--- src/rtl/simon_pkg.sv ---
// simon_pkg: colour codes, input_state FSM encodings and button decode helpers
// shared by the player-input path.
`default_nettype none

package simon_pkg;

    localparam logic [1:0] RED    = 2'b00;
    localparam logic [1:0] GREEN  = 2'b01;
    localparam logic [1:0] BLUE   = 2'b10;
    localparam logic [1:0] YELLOW = 2'b11;

    localparam logic [1:0] IDLE         = 2'd0;
    localparam logic [1:0] ARMED        = 2'd1;
    localparam logic [1:0] WAIT_RELEASE = 2'd2;

    function automatic logic [1:0] btn_to_colour(input logic [3:0] btn);
        logic [1:0] col;
        col = RED;
        if (btn[3])      col = YELLOW;
        else if (btn[2]) col = BLUE;
        else if (btn[1]) col = GREEN;
        return col;
    endfunction

    function automatic logic is_onehot(input logic [3:0] v);
        return (v != 4'd0) && ((v & (v - 4'd1)) == 4'd0);
    endfunction

    function automatic int cnt_width(input int p);
        return (p > 1) ? $clog2(p) : 1;
    endfunction

endpackage

`default_nettype wire

--- src/rtl/btn_debounce.sv ---
// btn_debounce: 2-FF synchroniser on a 4-bit button vector followed by a
// stable-sample counter; the debounced vector updates after DEBOUNCE_CYCLES equal samples.
`default_nettype none

module btn_debounce
    import simon_pkg::*;
#(
    parameter int DEBOUNCE_CYCLES = 100_000
) (
    input  logic       clk,
    input  logic       i_rst_n,
    input  logic [3:0] i_btn,
    output logic [3:0] o_btn_db
);

    localparam int              CW         = cnt_width(DEBOUNCE_CYCLES);
    localparam logic [CW-1:0]   C_CNT_LAST = CW'(DEBOUNCE_CYCLES - 1);

    logic [3:0]    r_sync1;
    logic [3:0]    r_sync2;
    logic [3:0]    r_db;
    logic [CW-1:0] r_cnt;

    // r_sync1 is the newest sample, r_sync2 the previous one
    always_ff @(posedge clk) begin
        if (!i_rst_n) begin
            r_sync1 <= 4'd0;
            r_sync2 <= 4'd0;
            r_db    <= 4'd0;
            r_cnt   <= '0;
        end else begin
            r_sync1 <= i_btn;
            r_sync2 <= r_sync1;
            if (r_sync1 != r_sync2) begin
                r_cnt <= '0;
            end else if (r_cnt == C_CNT_LAST) begin
                r_db  <= r_sync2;
                r_cnt <= '0;
            end else begin
                r_cnt <= r_cnt + 1'b1;
            end
        end
    end

    assign o_btn_db = r_db;

endmodule

`default_nettype wire

--- src/rtl/input_state.sv ---
// input_state: captures one round of player presses and checks them against the
// stored colour sequence. Optional inter-press timeout enabled by INPUT_TIMEOUT_EN.
`default_nettype none

module input_state
    import simon_pkg::*;
#(
    parameter int DEBOUNCE_CYCLES = 100_000,
    parameter int TIMEOUT_CYCLES  = 50_000_000
) (
    input  logic        clk,
    input  logic        rst_input_n,
    input  logic        en_input,
    input  logic [31:0] seq_in_input,
    input  logic [3:0]  round_ctr,
    input  logic [3:0]  btn_in,
    output logic [1:0]  colour_bus,
    output logic        colour_oe,
    output logic        complete_input,
    output logic        fail_input
);

    logic [3:0] w_db;
    logic       w_press;
    logic       w_onehot;
    logic [1:0] w_press_col;
    logic [1:0] w_exp_col;
    logic       w_timeout;

    logic [1:0] r_state;
    logic [3:0] r_pos;
    logic [3:0] r_db_prev;
    logic [1:0] r_colour;
    logic       r_oe;
    logic       r_complete;
    logic       r_fail;

    btn_debounce #(
        .DEBOUNCE_CYCLES (DEBOUNCE_CYCLES)
    ) u_debounce (
        .clk      (clk),
        .i_rst_n  (rst_input_n),
        .i_btn    (btn_in),
        .o_btn_db (w_db)
    );

    // A press is only the 0000 -> non-zero edge, so a button held on entry is ignored
    assign w_press     = (r_state == ARMED) && (r_db_prev == 4'd0) && (w_db != 4'd0);
    assign w_onehot    = is_onehot(w_db);
    assign w_press_col = btn_to_colour(w_db);
    assign w_exp_col   = seq_in_input[{r_pos, 1'b0} +: 2];

`ifdef INPUT_TIMEOUT_EN
    localparam int            TW          = cnt_width(TIMEOUT_CYCLES);
    localparam logic [TW-1:0] C_TO_LAST   = TW'(TIMEOUT_CYCLES - 1);

    logic [TW-1:0] r_to_cnt;

    always_ff @(posedge clk) begin
        if (!rst_input_n) begin
            r_to_cnt <= '0;
        end else if ((r_state != ARMED) || w_press) begin
            r_to_cnt <= '0;
        end else begin
            r_to_cnt <= r_to_cnt + 1'b1;
        end
    end

    assign w_timeout = (r_state == ARMED) && (r_to_cnt == C_TO_LAST);
`else
    assign w_timeout = 1'b0;
`endif

    always_ff @(posedge clk) begin
        if (!rst_input_n) begin
            r_state    <= IDLE;
            r_pos      <= 4'd0;
            r_db_prev  <= 4'd0;
            r_colour   <= 2'b00;
            r_oe       <= 1'b0;
            r_complete <= 1'b0;
            r_fail     <= 1'b0;
        end else begin
            r_complete <= 1'b0;
            r_fail     <= 1'b0;
            r_db_prev  <= w_db;
            if (!en_input) begin
                r_state <= IDLE;
                r_oe    <= 1'b0;
            end else begin
                case (r_state)
                    IDLE: begin
                        r_oe    <= 1'b0;
                        r_pos   <= 4'd0;
                        r_state <= ARMED;
                    end
                    ARMED: begin
                        r_oe <= 1'b0;
                        if (w_press) begin
                            if (!w_onehot) begin
                                r_fail  <= 1'b1;
                                r_state <= IDLE;
                            end else begin
                                r_colour <= w_press_col;
                                r_oe     <= 1'b1;
                                if (w_press_col == w_exp_col) begin
                                    r_state <= WAIT_RELEASE;
                                end else begin
                                    r_fail  <= 1'b1;
                                    r_state <= IDLE;
                                end
                            end
                        end else if (w_timeout) begin
                            r_fail  <= 1'b1;
                            r_state <= IDLE;
                        end
                    end
                    WAIT_RELEASE: begin
                        if (w_db == 4'd0) begin
                            r_oe <= 1'b0;
                            if (r_pos == round_ctr) begin
                                r_complete <= 1'b1;
                                r_state    <= IDLE;
                            end else begin
                                r_pos   <= r_pos + 4'd1;
                                r_state <= ARMED;
                            end
                        end
                    end
                    default: begin
                        r_oe    <= 1'b0;
                        r_state <= IDLE;
                    end
                endcase
            end
        end
    end

    assign colour_bus     = r_colour;
    assign colour_oe      = r_oe;
    assign complete_input = r_complete;
    assign fail_input     = r_fail;

endmodule

`default_nettype wire

--- config.mk ---
export PLATFORM = ihp-sg13g2
export DESIGN_NAME = input_state
export DESIGN_NICKNAME = d
export VERILOG_FILES = /design/src/rtl/simon_pkg.sv /design/src/rtl/btn_debounce.sv /design/src/rtl/input_state.sv
export SDC_FILE = /design/constraint.sdc
export NUM_CORES = 1
export LEC_CHECK = 0
export BUFFER_PORTS_ARGS = -buffer_cell sg13g2_buf_2
export CAP_MARGIN = 10
export CORE_ASPECT_RATIO = 0.6
export CORE_MARGIN = 17
export CORE_UTILIZATION = 50
export DETAILED_ROUTE_END_ITERATION = 8
export HOLD_SLACK_MARGIN = 0.12
export PLACE_DENSITY = 0.79
export SETUP_SLACK_MARGIN = 0.3
export SYNTH_ARGS = -nofsm -noshare
export SYNTH_HDL_FRONTEND = slang
export SYNTH_HIERARCHICAL = 1
export SYNTH_SLANG_ARGS = --single-unit
--- constraint.sdc ---
create_clock -name clk -period 1.5 [get_ports clk]
set_input_delay 0.45 -clock clk [delete_from_list [all_inputs] [get_ports clk]]
set_output_delay 0.45 -clock clk [all_outputs]
set_load 0.02 [all_outputs]
After elaboration in Yosys (flattened, before gate mapping)
Index checks and enable logic that the tools add are counted.
{"block": "word_totals", "n_memories": 0, "mem_bits_rw": 0, "rom_bits": 0, "reg_bits": 44, "output_inout_bits": 5, "latch_bits": 0, "elab_cells": 63, "input_bits": 43}
{"block": "classes", "muxes": 19, "n_eq_ne": 9, "magnitude_cmp": 0, "n_mul": 0, "n_reduce_logical": 17, "div_mod_pow": 0, "shift": 1, "n_bitwise": 3, "addsub": 3}
{"op": "32-bit by 6-bit variable part select with 2-bit output", "count": 1}
{"op": "17-bit by 1-bit adder with 17-bit output, second input constant", "count": 1}
{"op": "17-bit == test, second input constant", "count": 1}
{"op": "4-bit AND reduction", "count": 4}
{"op": "4-bit logical NOT", "count": 3}
{"op": "2-bit two-way mux", "count": 6}
{"op": "1-bit two-way mux", "count": 8}
{"op": "4-bit two-way mux", "count": 2}
{"op": "4-bit one-hot mux with 2 select lines", "count": 1}
{"op": "2-bit != test, second input constant", "count": 3}
{"op": "2-bit one-hot mux with 3 select lines", "count": 1}
{"op": "2-bit AND reduction", "count": 3}
{"op": "4-bit by 1-bit adder with 4-bit output, second input constant", "count": 1}
{"op": "4-bit AND", "count": 1}
{"op": "4-bit == test", "count": 1}
{"op": "4-bit != test", "count": 1}
{"op": "4-bit nonzero test", "count": 1}
{"op": "4-bit by 1-bit subtractor with 4-bit output, second input constant", "count": 1}
{"op": "1-bit logical AND", "count": 3}
{"op": "3-bit OR reduction", "count": 1}
{"op": "2-bit by 1-bit == test with 1-bit output, second input constant", "count": 1}
{"op": "2-bit == test", "count": 1}
{"op": "2-bit == test, second input constant", "count": 1}
{"op": "2-bit logical NOT", "count": 1}
{"op": "other kinds (3)", "count": 4}

Logic depth before layout (Yosys ltp)
Gate-level depths: netlist of the first run.
{"block": "logic_depth", "word_depth": 8, "depth_mapped": 8, "mapped_depth_nobuf": 6}

Modules after synthesis
The synthesis of the first run kept the hierarchy.
{"mod": "btn_debounce", "area_each_um2": 2576.4, "seq_area_each_um2": 1420.7, "instances": 1, "cells_each": 132}
{"mod": "input_state", "area_each_um2": 1934.2, "seq_area_each_um2": 734.8, "instances": 1, "cells_each": 104}

Worst setup path before layout of the first run
Ideal clock, no wire load.
{"block": "synth_path", "kind": "input to register", "startpoint": "in round_ctr[2]", "endpoint": "reg r_pos[3]", "path_stages": 7, "path_buffers": 1, "required_time_ps": 1375, "slack_ps": 209, "arrival_time_ps": 1166, "setup_ps": 125, "cell_sequence": "xor2_1 > nor4_2 > o21ai_1 > nand3_1 > buf_4 > or4_1 > a21oi_1"}
{"block": "synth_between", "elab_chain_len": 3}
{"item": "from (decl)", "line_no": "input_state.sv:15", "rtl": "input logic [3:0] round_ctr,"}
{"item": "4-bit == test", "line_no": "input_state.sv:121", "rtl": "if (r_pos == round_ctr) begin"}
{"item": "2-bit != test (no line)"}
{"item": "4-bit AND reduction (no line)"}
{"item": "to (signal assigned)", "line_no": "input_state.sv:125", "rtl": "r_pos <= r_pos + 4'd1;"}
{"item": "to (decl)", "line_no": "input_state.sv:31", "rtl": "logic [3:0] r_pos;"}
Every way passes these cells.
A chain may end at the register's enable or synchronous reset.

Final worst setup path of the first run
{"block": "layout_path", "startpoint": "in round_ctr[3]", "endpoint": "reg r_pos[1]"}
Same word-level chain as after synthesis.

==> results of run 1 <==
[power by group]
| part | internal (mW) | switching (mW) |
|---|---|---|
| registers | 1.60 | 0.00529 |
| clock network | 0.228 | 0.259 |
| logic | 0.0608 | 0.0554 |
[final cells by class]
class                   instances  share of cell area
tie cells                      44              0.0575
inverters                      10              0.0101
repair buffers                 80               0.131
clock inverters                 4             0.00392
multi-input cells             167               0.383
flip-flops and latches         44               0.392
clock buffers                   9              0.0235
[flip-flops by register name (all words and copies together) (netlist names)]
signal               cells
colour_bus               2
r_db_prev                4
complete_input           1
u_debounce/r_sync1       4
u_debounce/r_cnt        17
r_pos                    4
u_debounce/r_sync2       4
r_state                  2
fail_input               1
colour_oe                1
u_debounce/o_btn_db      4
[final timing paths]
kind | from | endpoint | slack (ns) | depth (start not counted)
min | u_debounce/r_sync1[0] | u_debounce/r_sync2[0] | 0.28 | 1
max | round_ctr[3] | r_pos[1] | 0.20 | 9
min reg2reg | u_debounce/r_sync1[0] | u_debounce/r_sync2[0] | 0.28 | 1
max reg2reg | r_pos[3] | r_pos[1] | 0.25 | 8
[cells in the final DEF (no fill, tap or decap), drive strengths merged]
| cell type | n |
|---|---|
| buf | 89 |
| tiehi | 44 |
| dfrbpq | 44 |
| and2 | 21 |
| nor3 | 18 |
| xor2 | 14 |
| inv | 14 |
| nor2 | 13 |
| mux4 | 11 |
| nand2 | 11 |
| o21ai | 10 |
| nand3 | 9 |
| nand4 | 8 |
| xnor2 | 8 |
| a21oi | 8 |
| nor4 | 7 |
| nor2b | 6 |
| or4 | 5 |
| and4 | 5 |
| mux2 | 4 |
| or3 | 3 |
| a221oi | 3 |
| nand2b | 1 |
| nand3b | 1 |
| and3 | 1 |
[per-layer routing]
layer / global-route usage / vias to the layer above
Metal5: 0 / -
Metal4: 0.00339 / 2
Metal3: 0.117 / 48
Metal2: 0.162 / 901
Metal1: - / 1088
[what timing repair did]
item                                    in CTS  in global routing
hold buffers                                 0                  0
setup buffers                               13                  7
pin swaps                                    8                  6
endpoints found under the setup margin      21                 21
resized for setup                            9                 13
[kinds of logic (layout without fill, tap and decap cells)]
logic type                count (synthesis)  count (layout)  synth area share
and+or+nand+nor                         109             109             0.239
DFF                                      44              44             0.478
buffers and inverters                    23             103            0.0539
muxes                                    15              15             0.109
xor gates and xnor gates                 22              22            0.0708
AOI/OAI and AO/OA                        21              21            0.0459
other                                     2              44           0.00322
==> results.sh, run 1 <==
export IMPL_die_y_um=108
export IMPL_critical_path_class="in -> reg"
export IMPL_dp_cells=325
export IMPL_syn_area_per_cell_um2=19.1
export IMPL_start_util=0.544
export IMPL_critPathTopFamily="compound AO/OA/AOI/OAI gates"
export IMPL_drtIter0Drc=88
export IMPL_taps=0
export IMPL_timing_hold_ws_ns=0.277
export IMPL_coreArea_um2=8300
export IMPL_fp_row_count=18
export IMPL_place_gp_congestion=0.472
export IMPL_grt_pass1_wl_mm=13.0
export IMPL_cp_arrival_ns=1.41
export IMPL_finalHoldViolCount=0
export IMPL_yosys_area_top_type="dfrbpq_1"
export IMPL_dr_wl_metal3_mm=3.68
export IMPL_crit_chain="buf_2 -> xor2_1 -> nor4_2 -> o21ai_1 -> nand3_1 -> buf_4 -> buf_1 -> o21ai_1 -> a21oi_2"
export IMPL_cts_tree="done"
export IMPL_preCtsSetupSlack_ns=0.0285
export IMPL_grt_usage=0.0692
export IMPL_wl_per_cell_um=23.2
export IMPL_clockBufferDepth=2
export IMPL_numClockSinks=44
export IMPL_antenna_cells=0
export IMPL_peakVddDrop_v=0.00357
export IMPL_ff_latch_area_um2=2180
export IMPL_nFillCells=394
export IMPL_place_area_um2=5170
export IMPL_yosysMostFrequentCell="dfrbpq_1"
export IMPL_leakage_nw=203
export IMPL_numCtsBuffers=9
export IMPL_vias_per_cell=5.70
export IMPL_die_x_um=157
export IMPL_grt_max_degree=9
export IMPL_clk_transition_reported_paths_ns=0.05
export IMPL_synth_seq_cells=44
export IMPL_yosysTopAreaCellShare=0.478
export IMPL_overflow=0
export IMPL_hold_class="reg -> reg"
export IMPL_slowest_stage="xor2_1"
export IMPL_finish_utilization=0.670
export IMPL_post_dp_hpwl_mm=6.36
export IMPL_cts_root_buf="buf_4"
export IMPL_critPathMaxStageDelay_ns=0.15
export IMPL_outcome="completed"
export IMPL_drt_wl_total_mm=8.30
export IMPL_fin_skew_ns=0.00479
export IMPL_vias=2039
export IMPL_synth_flop_cell="dfrbpq_1"
export IMPL_drv_fanout=0
export IMPL_highest_layer="Metal5"
export IMPL_maxCapViolCount=0
export IMPL_yosys_warnings=4
export IMPL_antenna_found_initial=0
export IMPL_fin_total_pwr_mw=2.21
export IMPL_fin_area_um2=5560
export IMPL_setup_tns_final_ns=0
export IMPL_worst_slack_ns=0.203
export IMPL_die_area_um2=16800
export IMPL_max_slew_margin=0.908
export IMPL_stdcell_count=358
export IMPL_netlist_area_um2=4510
export IMPL_htree_levels=3
export IMPL_grt_pass1_vias=2199
export IMPL_ant_nets=0
export IMPL_crit_required_ns=1.61
export IMPL_finalNetCount=399
export IMPL_cp_buffers_inverters=3
export IMPL_synth_area_leaders="dfrbpq_1 (48%), mux4_1 (9.3%), xor2_1 (4.5%), and2_1 (4.0%), nor3_1 (3.4%)"
export IMPL_multi_input_area_um2=2130
export IMPL_metal4WireLength_um=196
export IMPL_setup_viol=0
export IMPL_finalMaxSlewViolations=0
export IMPL_worstSetupStartpointType="input pin"
export IMPL_area_growth_pct=23.2
export IMPL_maxClockFrequency_mhz=771
export IMPL_worstPathMaxFanout=8
export IMPL_rsz0062_at_grt="true"
export IMPL_crit_path_frequent_cell="o21ai_1"
export IMPL_io_pins=48
export IMPL_wl_metal2_mm=4.41
export IMPL_io_buffer_count=47
export IMPL_seq_area_frac_synth=0.478
export IMPL_drc_errors=0
export IMPL_period_needed_ns=1.30
export IMPL_ys_types=33
export IMPL_syn_inst=236
export IMPL_synthTopCellsByCount="dfrbpq_1 (44), and2_1 (20), nor3_1 (17)"
export IMPL_first_pass_iters=4
export IMPL_powerDensity_nw_per_um2=397
export IMPL_clk_latency_ns=0.23
export IMPL_fin_crit_sh=0.865
export IMPL_cp_end_kind="register"
export IMPL_drive_above_1_share=0.249
export IMPL_tightest_slew_ns=0.232
(Power assumes the default switching activity.)
==> run 2: changes to the inputs <==
Settings changed: CELL_PAD_IN_SITES_DETAIL_PLACEMENT set to 1, CELL_PAD_IN_SITES_GLOBAL_PLACEMENT set to 2, CORE_UTILIZATION 50 to 38, PLACE_DENSITY 0.79 to 0.87, SYNTH_HIERARCHICAL 1 to not set.
==> run 2 against run 1 <==
Net effect: utilization is 16 points lower; area after synthesis is 3.7% lower; maximum frequency is 1.1% higher; critical path depth is 1 lower; die area is 19% higher; combinational power hardly changed; largest cell class unchanged.
==> results.sh, run 2 <==
export IMPL_outcome="completed"
export IMPL_slowest_stage="dfrbpq_2"
export IMPL_final_common_cell="buf_2"
export IMPL_period_needed_ns=1.28
export IMPL_clk_transition_reported_paths_ns=0.05
export IMPL_tightest_slew_ns=0.321
export IMPL_rrSetupSlack_ns=0.22
export IMPL_grt_usage=0.0593
export IMPL_numCtsBuffers=9
export IMPL_yosysMostFrequentCell="dfrbpq_1"
export IMPL_post_dp_hpwl_mm=6.75
export IMPL_crit_chain="buf_8 -> mux2_1 -> mux4_1 -> mux2_1 -> xor2_1 -> buf_1 -> and2_1 -> a21oi_2"
export IMPL_metal4WireLength_um=86
export IMPL_synth_flop_cell="dfrbpq_1"
export IMPL_hold_class="reg -> reg"
export IMPL_cts_tree="done"
export IMPL_io_buffer_count=47
export IMPL_grt_max_degree=9
export IMPL_overflow=0
export IMPL_p_clk_frac=0.222
export IMPL_yosys_area_top_type="dfrbpq_1"
export IMPL_grt_pass1_vias=2177
export IMPL_peakVddDrop_v=0.00700
export IMPL_dr_wl_metal3_mm=4.00
export IMPL_seq_area_frac_synth=0.496
export IMPL_die_x_um=172
export IMPL_wl_metal2_mm=4.61
export IMPL_layout_common_cells="buf_2 (51), tiehi (44), buf_1 (38), dfrbpq_1 (34), nor2_1 (26)"
export IMPL_seqPwrFrac=0.724
export IMPL_finish_utilization=0.514
export IMPL_setup_tns_final_ns=0
export IMPL_htree_levels=3
export IMPL_grt_pass1_wl_mm=13.6
export IMPL_metal4_usage=0.000444
export IMPL_drive_above_1_share=0.247
export IMPL_ys_types=32
export IMPL_yosysTopAreaCellShare=0.496
export IMPL_fin_area_um2=5620
export IMPL_place_gp_congestion=0.468
export IMPL_powerDensity_nw_per_um2=394
export IMPL_use_metal3=0.106
export IMPL_vias_per_cell=5.16
export IMPL_switching_share=0.147
export IMPL_crit_required_ns=1.59
export IMPL_yosys_warnings=1
export IMPL_finalMaxSlewViolations=0
export IMPL_synthTopCellsByCount="dfrbpq_1 (44), nor2_1 (28), nand2_1 (22)"
export IMPL_maxCapViolCount=0
export IMPL_hold_buffers=0
export IMPL_clk_latency_ns=0.23
export IMPL_worstPathMaxFanout=8
export IMPL_finalNetCount=426
export IMPL_maxClockFrequency_mhz=780
export IMPL_largest_register_ffs=17
export IMPL_fin_crit_sh=0.855
export IMPL_worstSetupStartpointType="register"
export IMPL_busiest_layer="Metal2"
export IMPL_taps=0
export IMPL_cts_root_buf="buf_4"
export IMPL_wl_per_cell_um=22.6
export IMPL_drc_errors=0
export IMPL_fin_skew_ns=0.00903
export IMPL_area_growth_pct=29.4
export IMPL_critical_path_class="reg -> reg"
export IMPL_cp_arrival_ns=1.37
export IMPL_io_pins=48
export IMPL_antenna_cells=0
export IMPL_leakage_nw=321
export IMPL_coreArea_um2=10900
export IMPL_cp_end_kind="register"
export IMPL_crit_path_frequent_cell="mux2_1"
export IMPL_fp_row_count=21
export IMPL_setup_viol=0
export IMPL_grt_use_metal2=0.133
export IMPL_max_slew_margin=0.872
export IMPL_rsz0062_at_grt="true"
export IMPL_vias=1987
export IMPL_die_y_um=117
export IMPL_drv_fanout=0
export IMPL_critPathMaxStageDelay_ns=0.21
export IMPL_combinationalPowerShare=0.054
export IMPL_finalHoldViolCount=0
export IMPL_drt_wl_total_mm=8.69
export IMPL_ant_nets=0
export IMPL_start_util=0.397
export IMPL_syn_area_per_cell_um2=17.8
export IMPL_synth_seq_cells=44
export IMPL_first_pass_iters=4
export IMPL_netlist_area_um2=4350
export IMPL_synth_area_leaders="dfrbpq_1 (50%), mux2_1 (6.7%), xnor2_1 (5.0%), nor2_1 (4.7%), xor2_1 (4.0%)"
export IMPL_numClockSinks=44
export IMPL_top_register="u_debounce.r_cnt"
export IMPL_p_int_mw=1.89
export IMPL_drtIter0Drc=57
export IMPL_antenna_found_initial=0
export IMPL_clockBufferDepth=2
export IMPL_syn_inst=244
export IMPL_die_area_um2=20100
export IMPL_place_area_um2=5090
export IMPL_switchingPower_mw=0.326
## run 2: critical path, delay by kind of cell (launching register included)
family	cells	cell delay, ns
muxes	3	0.50
DFF	1	0.21
buffers and inverters	2	0.18
xor gates and xnor gates	1	0.11
and+or+nand+nor	1	0.08
AOI/OAI and AO/OA	1	0.08
## run 2: power groups by stage
stage / logic [mW] / clock network (mW) / registers (mW)
final: 0.119 / 0.493 / 1.60
after global routing: 0.132 / 0.556 / 1.60
after CTS: 0.113 / 0.514 / 1.60
after detailed placement: 0.107 / 0 / 1.62
after global placement: 0.103 / 0 / 1.62
after floorplan: 0.0581 / 0 / 1.62
## run 2: worst paths after layout
check / end / from / cells past startpoint
worst max-delay path: fail_input / r_pos[2] / 8
worst min register to register: u_debounce.r_sync2[2] / u_debounce.r_sync1[2] / 1
worst min-delay path: u_debounce.r_sync2[2] / u_debounce.r_sync1[2] / 1
worst max register to register: fail_input / r_pos[2] / 8
## run 2: cell families (layout without fill, tap and decap cells)
group	count (synthesis)	after routing	synth area share
DFF	44	44	0.496
muxes	19	19	0.0931
xor gates and xnor gates	27	27	0.0902
AOI/OAI and AO/OA	24	24	0.0526
and+or+nand+nor	112	112	0.229
buffers and inverters	17	115	0.0372
other	1	44	0.00167
## run 2: layer usage
layer / share of wire / vias to the layer above
Metal1: - / 1095
Metal2: 0.53 / 869
Metal3: 0.46 / 23
Metal4: 0.0099 / 0
Metal5: 0 / -
## run 2: timing repair
| item | in CTS | in global routing |
|---|---|---|
| setup buffers | 11 | 20 |
| resized for setup | 15 | 18 |
| pin swaps | 13 | 16 |
| endpoints found under the setup margin | 24 | 27 |
## run 2: layout make-up
class                      count  area [µm²]
fill                         747        5310
clock inverter                 4        21.8
tie                           44         319
clock buffer                   9         131
inverter                       8        43.5
timing repair buffer          94         838
multi-input combinational    182        2100
sequential                    44        2170
## run 2: per-stage QoR
stage	total power, mW	hold slack, ns	setup WS (ns)	std cells
4_1_cts	2.23	0.288	0.223	365
6_report	2.21	0.284	0.218	385
3_3_place_gp	1.73	0.281	0.0795	341
3_5_place_dp	1.73	0.281	0.0447	341
5_1_grt	2.29	0.307	0.146	385
2_1_floorplan	1.68	0.268	0.201	287
==> run 3: changes to the inputs <==
--- a/config.mk
+++ b/config.mk
@@ -7,2 +7,3 @@
 export LEC_CHECK = 0
+export ABC_AREA = 1
 export BUFFER_PORTS_ARGS = -buffer_cell sg13g2_buf_2
@@ -13,3 +14,3 @@
 export CORE_MARGIN = 17
-export CORE_UTILIZATION = 38
+export CORE_UTILIZATION = 35
 export DETAILED_ROUTE_END_ITERATION = 8
--- a/constraint.sdc
+++ b/constraint.sdc
@@ -3,2 +3,2 @@
 set_output_delay 0.45 -clock clk [all_outputs]
-set_load 0.02 [all_outputs]
+set_load 0.05 [all_outputs]
==> run 3 against run 2 <==
Net effect: synthesized cell count increased by 28%; maximum frequency decreased by 3.2%; first-iteration DRC count increased by 25%; die area increased by 6.0%; final cell count increased by 23%; via count increased by 16%; area after synthesis decreased by 0.58%; clock skew decreased by 0.0071 ns; cell area increased by 8.2%; combinational power increased by 56%; clock-buffer cell count unchanged; critical path type is now in -> reg; largest cell class unchanged; largest power group unchanged; highest routed layer unchanged.
==> results.sh, run 3 <==
export IMPL_outcome="completed"
export IMPL_syn_inst=312
export IMPL_place_gp_congestion=0.509
export IMPL_max_slew_margin=0.911
export IMPL_synth_area_leaders="dfrbpq_1 (50%), nor2_1 (8.7%), nand2_1 (8.2%), inv_1 (6.8%), nor3_1 (5.9%)"
export IMPL_setup_tns_final_ns=0
export IMPL_htree_levels=3
export IMPL_die_area_um2=21300
export IMPL_antenna_found_initial=0
export IMPL_synth_flop_cell="dfrbpq_1"
export IMPL_ys_types=25
export IMPL_finalMaxSlewViolations=0
export IMPL_clk_latency_ns=0.17
export IMPL_grt_pass1_vias=2502
export IMPL_numCtsBuffers=9
export IMPL_wl_per_cell_um=20.4
export IMPL_yosys_warnings=1
export IMPL_worstPathMaxFanout=2
export IMPL_hold_buffers=0
export IMPL_io_pins=48
export IMPL_synth_seq_cells=44
export IMPL_vias_per_cell=4.87
export IMPL_dp_cells=414
export IMPL_die_x_um=177
export IMPL_highest_layer="Metal4"
export IMPL_crit_required_ns=1.55
export IMPL_cts_tree="done"
export IMPL_grt_max_degree=9
export IMPL_largest_register_ffs=17
export IMPL_die_y_um=120
export IMPL_start_util=0.363
export IMPL_rsz0062_at_grt="true"
export IMPL_drtIter0Drc=71
export IMPL_fin_skew_ns=0.00192
export IMPL_final_common_cell="inv_1"
export IMPL_dr_wl_metal3_mm=4.54
export IMPL_top_register="u_debounce.r_cnt"
export IMPL_seq_area_frac_synth=0.499
export IMPL_drc_errors=0
export IMPL_antenna_cells=0
export IMPL_cp_arrival_ns=1.38
export IMPL_layout_common_cells="inv_1 (53), buf_2 (52), buf_1 (50), tiehi (44), nor2_1 (41)"
export IMPL_setup_viol=0
export IMPL_drt_wl_total_mm=9.61
export IMPL_synthTopCellsByCount="inv_1 (54), nor2_1 (52), nand2_1 (49)"
export IMPL_grt_usage=0.0610
export IMPL_hold_class="reg -> reg"
export IMPL_taps=0
export IMPL_nFillCells=857
export IMPL_drive_above_1_share=0.273
export IMPL_place_area_um2=5170
export IMPL_wl_metal2_mm=5.02
export IMPL_metal4WireLength_um=47
export IMPL_overflow=0
export IMPL_cts_root_buf="buf_8"
export IMPL_fp_row_count=22
export IMPL_finalHoldViolCount=0
export IMPL_post_dp_hpwl_mm=7.10
export IMPL_clockBufferDepth=2
export IMPL_finalNetCount=513
export IMPL_ant_nets=0
export IMPL_drv_fanout=0
export IMPL_worstSetupStartpointType="input pin"
export IMPL_period_needed_ns=1.33
export IMPL_numClockSinks=44
export IMPL_fin_area_um2=6090
export IMPL_stdcell_count=472
export IMPL_tightest_slew_ns=0.224
export IMPL_syn_area_per_cell_um2=13.8
export IMPL_grt_pass1_wl_mm=14.7
export IMPL_peakVddDrop_v=0.0179
export IMPL_yosysMostFrequentCell="inv_1"
export IMPL_first_pass_iters=4
export IMPL_fin_crit_sh=0.883
export IMPL_leakage_nw=345
export IMPL_coreArea_um2=11900
export IMPL_netlist_area_um2=4320
export IMPL_maxClockFrequency_mhz=755
export IMPL_critical_path_class="in -> reg"
export IMPL_yosysTopAreaCellShare=0.499
export IMPL_yosys_area_top_type="dfrbpq_1"
export IMPL_cp_end_kind="register"
export IMPL_io_buffer_count=47
export IMPL_area_growth_pct=40.9
export IMPL_maxCapViolCount=0
export IMPL_clk_transition_reported_paths_ns=0.03
export IMPL_powerDensity_nw_per_um2=420
export IMPL_vias=2297
[run 3: cell count changes in the layout (fill, tap and decap cells not counted), sizes merged, moves of 6 or more]
| cell | previous run | this run |
|---|---|---|
| and2 | 17 | 2 |
| buf | 103 | 119 |
| inv | 12 | 60 |
| mux2 | 16 | 0 |
| nand2 | 22 | 50 |
| nand2b | 9 | 0 |
| nand3 | 9 | 15 |
| nor2 | 29 | 53 |
| nor3 | 7 | 32 |
| xnor2 | 15 | 5 |
| xor2 | 12 | 6 |
[run 3: worst paths after layout]
kind,startpoint,to,slack [ns],cells past startpoint
min reg2reg,u_debounce.o_btn_db[0],r_db_prev[0],0.28,2
max reg2reg,r_pos[2],r_state[0],0.20,12
min,u_debounce.o_btn_db[0],r_db_prev[0],0.28,2
max,round_ctr[1],r_state[0],0.17,12
[run 3: repair_timing]
action | CTS | global route
pin swaps | 13 | 19
resized for setup | 32 | 38
endpoints found under the setup margin | 22 | 28
setup buffers | 23 | 22
cloned | 0 | 0
[run 3: power by group]
part	switching (mW)	internal [mW]
clock network	0.303	0.449
registers	0.0115	1.61
logic	0.0940	0.0916
[run 3: critical path, stage by stage]
cell     delay (ns)
buf_16         0.05
xnor2_1        0.08
nand2_1        0.07
nor3_2         0.14
nand2_2        0.08
nand3_1        0.07
buf_1          0.08
buf_2          0.07
buf_1          0.08
buf_1          0.07
buf_1          0.08
a21oi_2        0.06
[run 3: area by class of cell]
cell class | count | area [µm²] | share of cell area
clock buffer | 9 | 212 | 0.0349
clock inverter | 4 | 21.8 | 0.00358
inverter | 56 | 328 | 0.0540
multi-input combinational | 205 | 1960 | 0.322
sequential | 44 | 2180 | 0.358
tie | 44 | 319 | 0.0525
timing repair buffer | 110 | 1070 | 0.175
[run 3: routing by layer]
metal / track usage / vias to the layer above
Metal2: 0.135 / 992
Metal3: 0.111 / 8
Metal4: 0 / 0
Metal1: - / 1297
Metal5: 0 / -
[run 3: cell families after synthesis]
logic type | after synthesis | synth area share
other | 1 | 0.00168
XOR/XNOR | 11 | 0.0370
flip-flops | 44 | 0.499
AND/OR/NAND/NOR | 163 | 0.313
buffers and inverters | 62 | 0.0827
AO/OA/AOI/OAI | 31 | 0.0663
[run 3: through the flow]
step                      setup slack [ns]  power, mW  hold slack [ns]   util
after floorplan                      0.256       1.71            0.257      -
after global placement              0.0720       1.77            0.268  0.435
after detailed placement            0.0201       1.77            0.271  0.435
after CTS                            0.186       2.56            0.275  0.484
after global routing                0.0890       2.66            0.300  0.512
final                                0.175       2.56            0.280  0.512
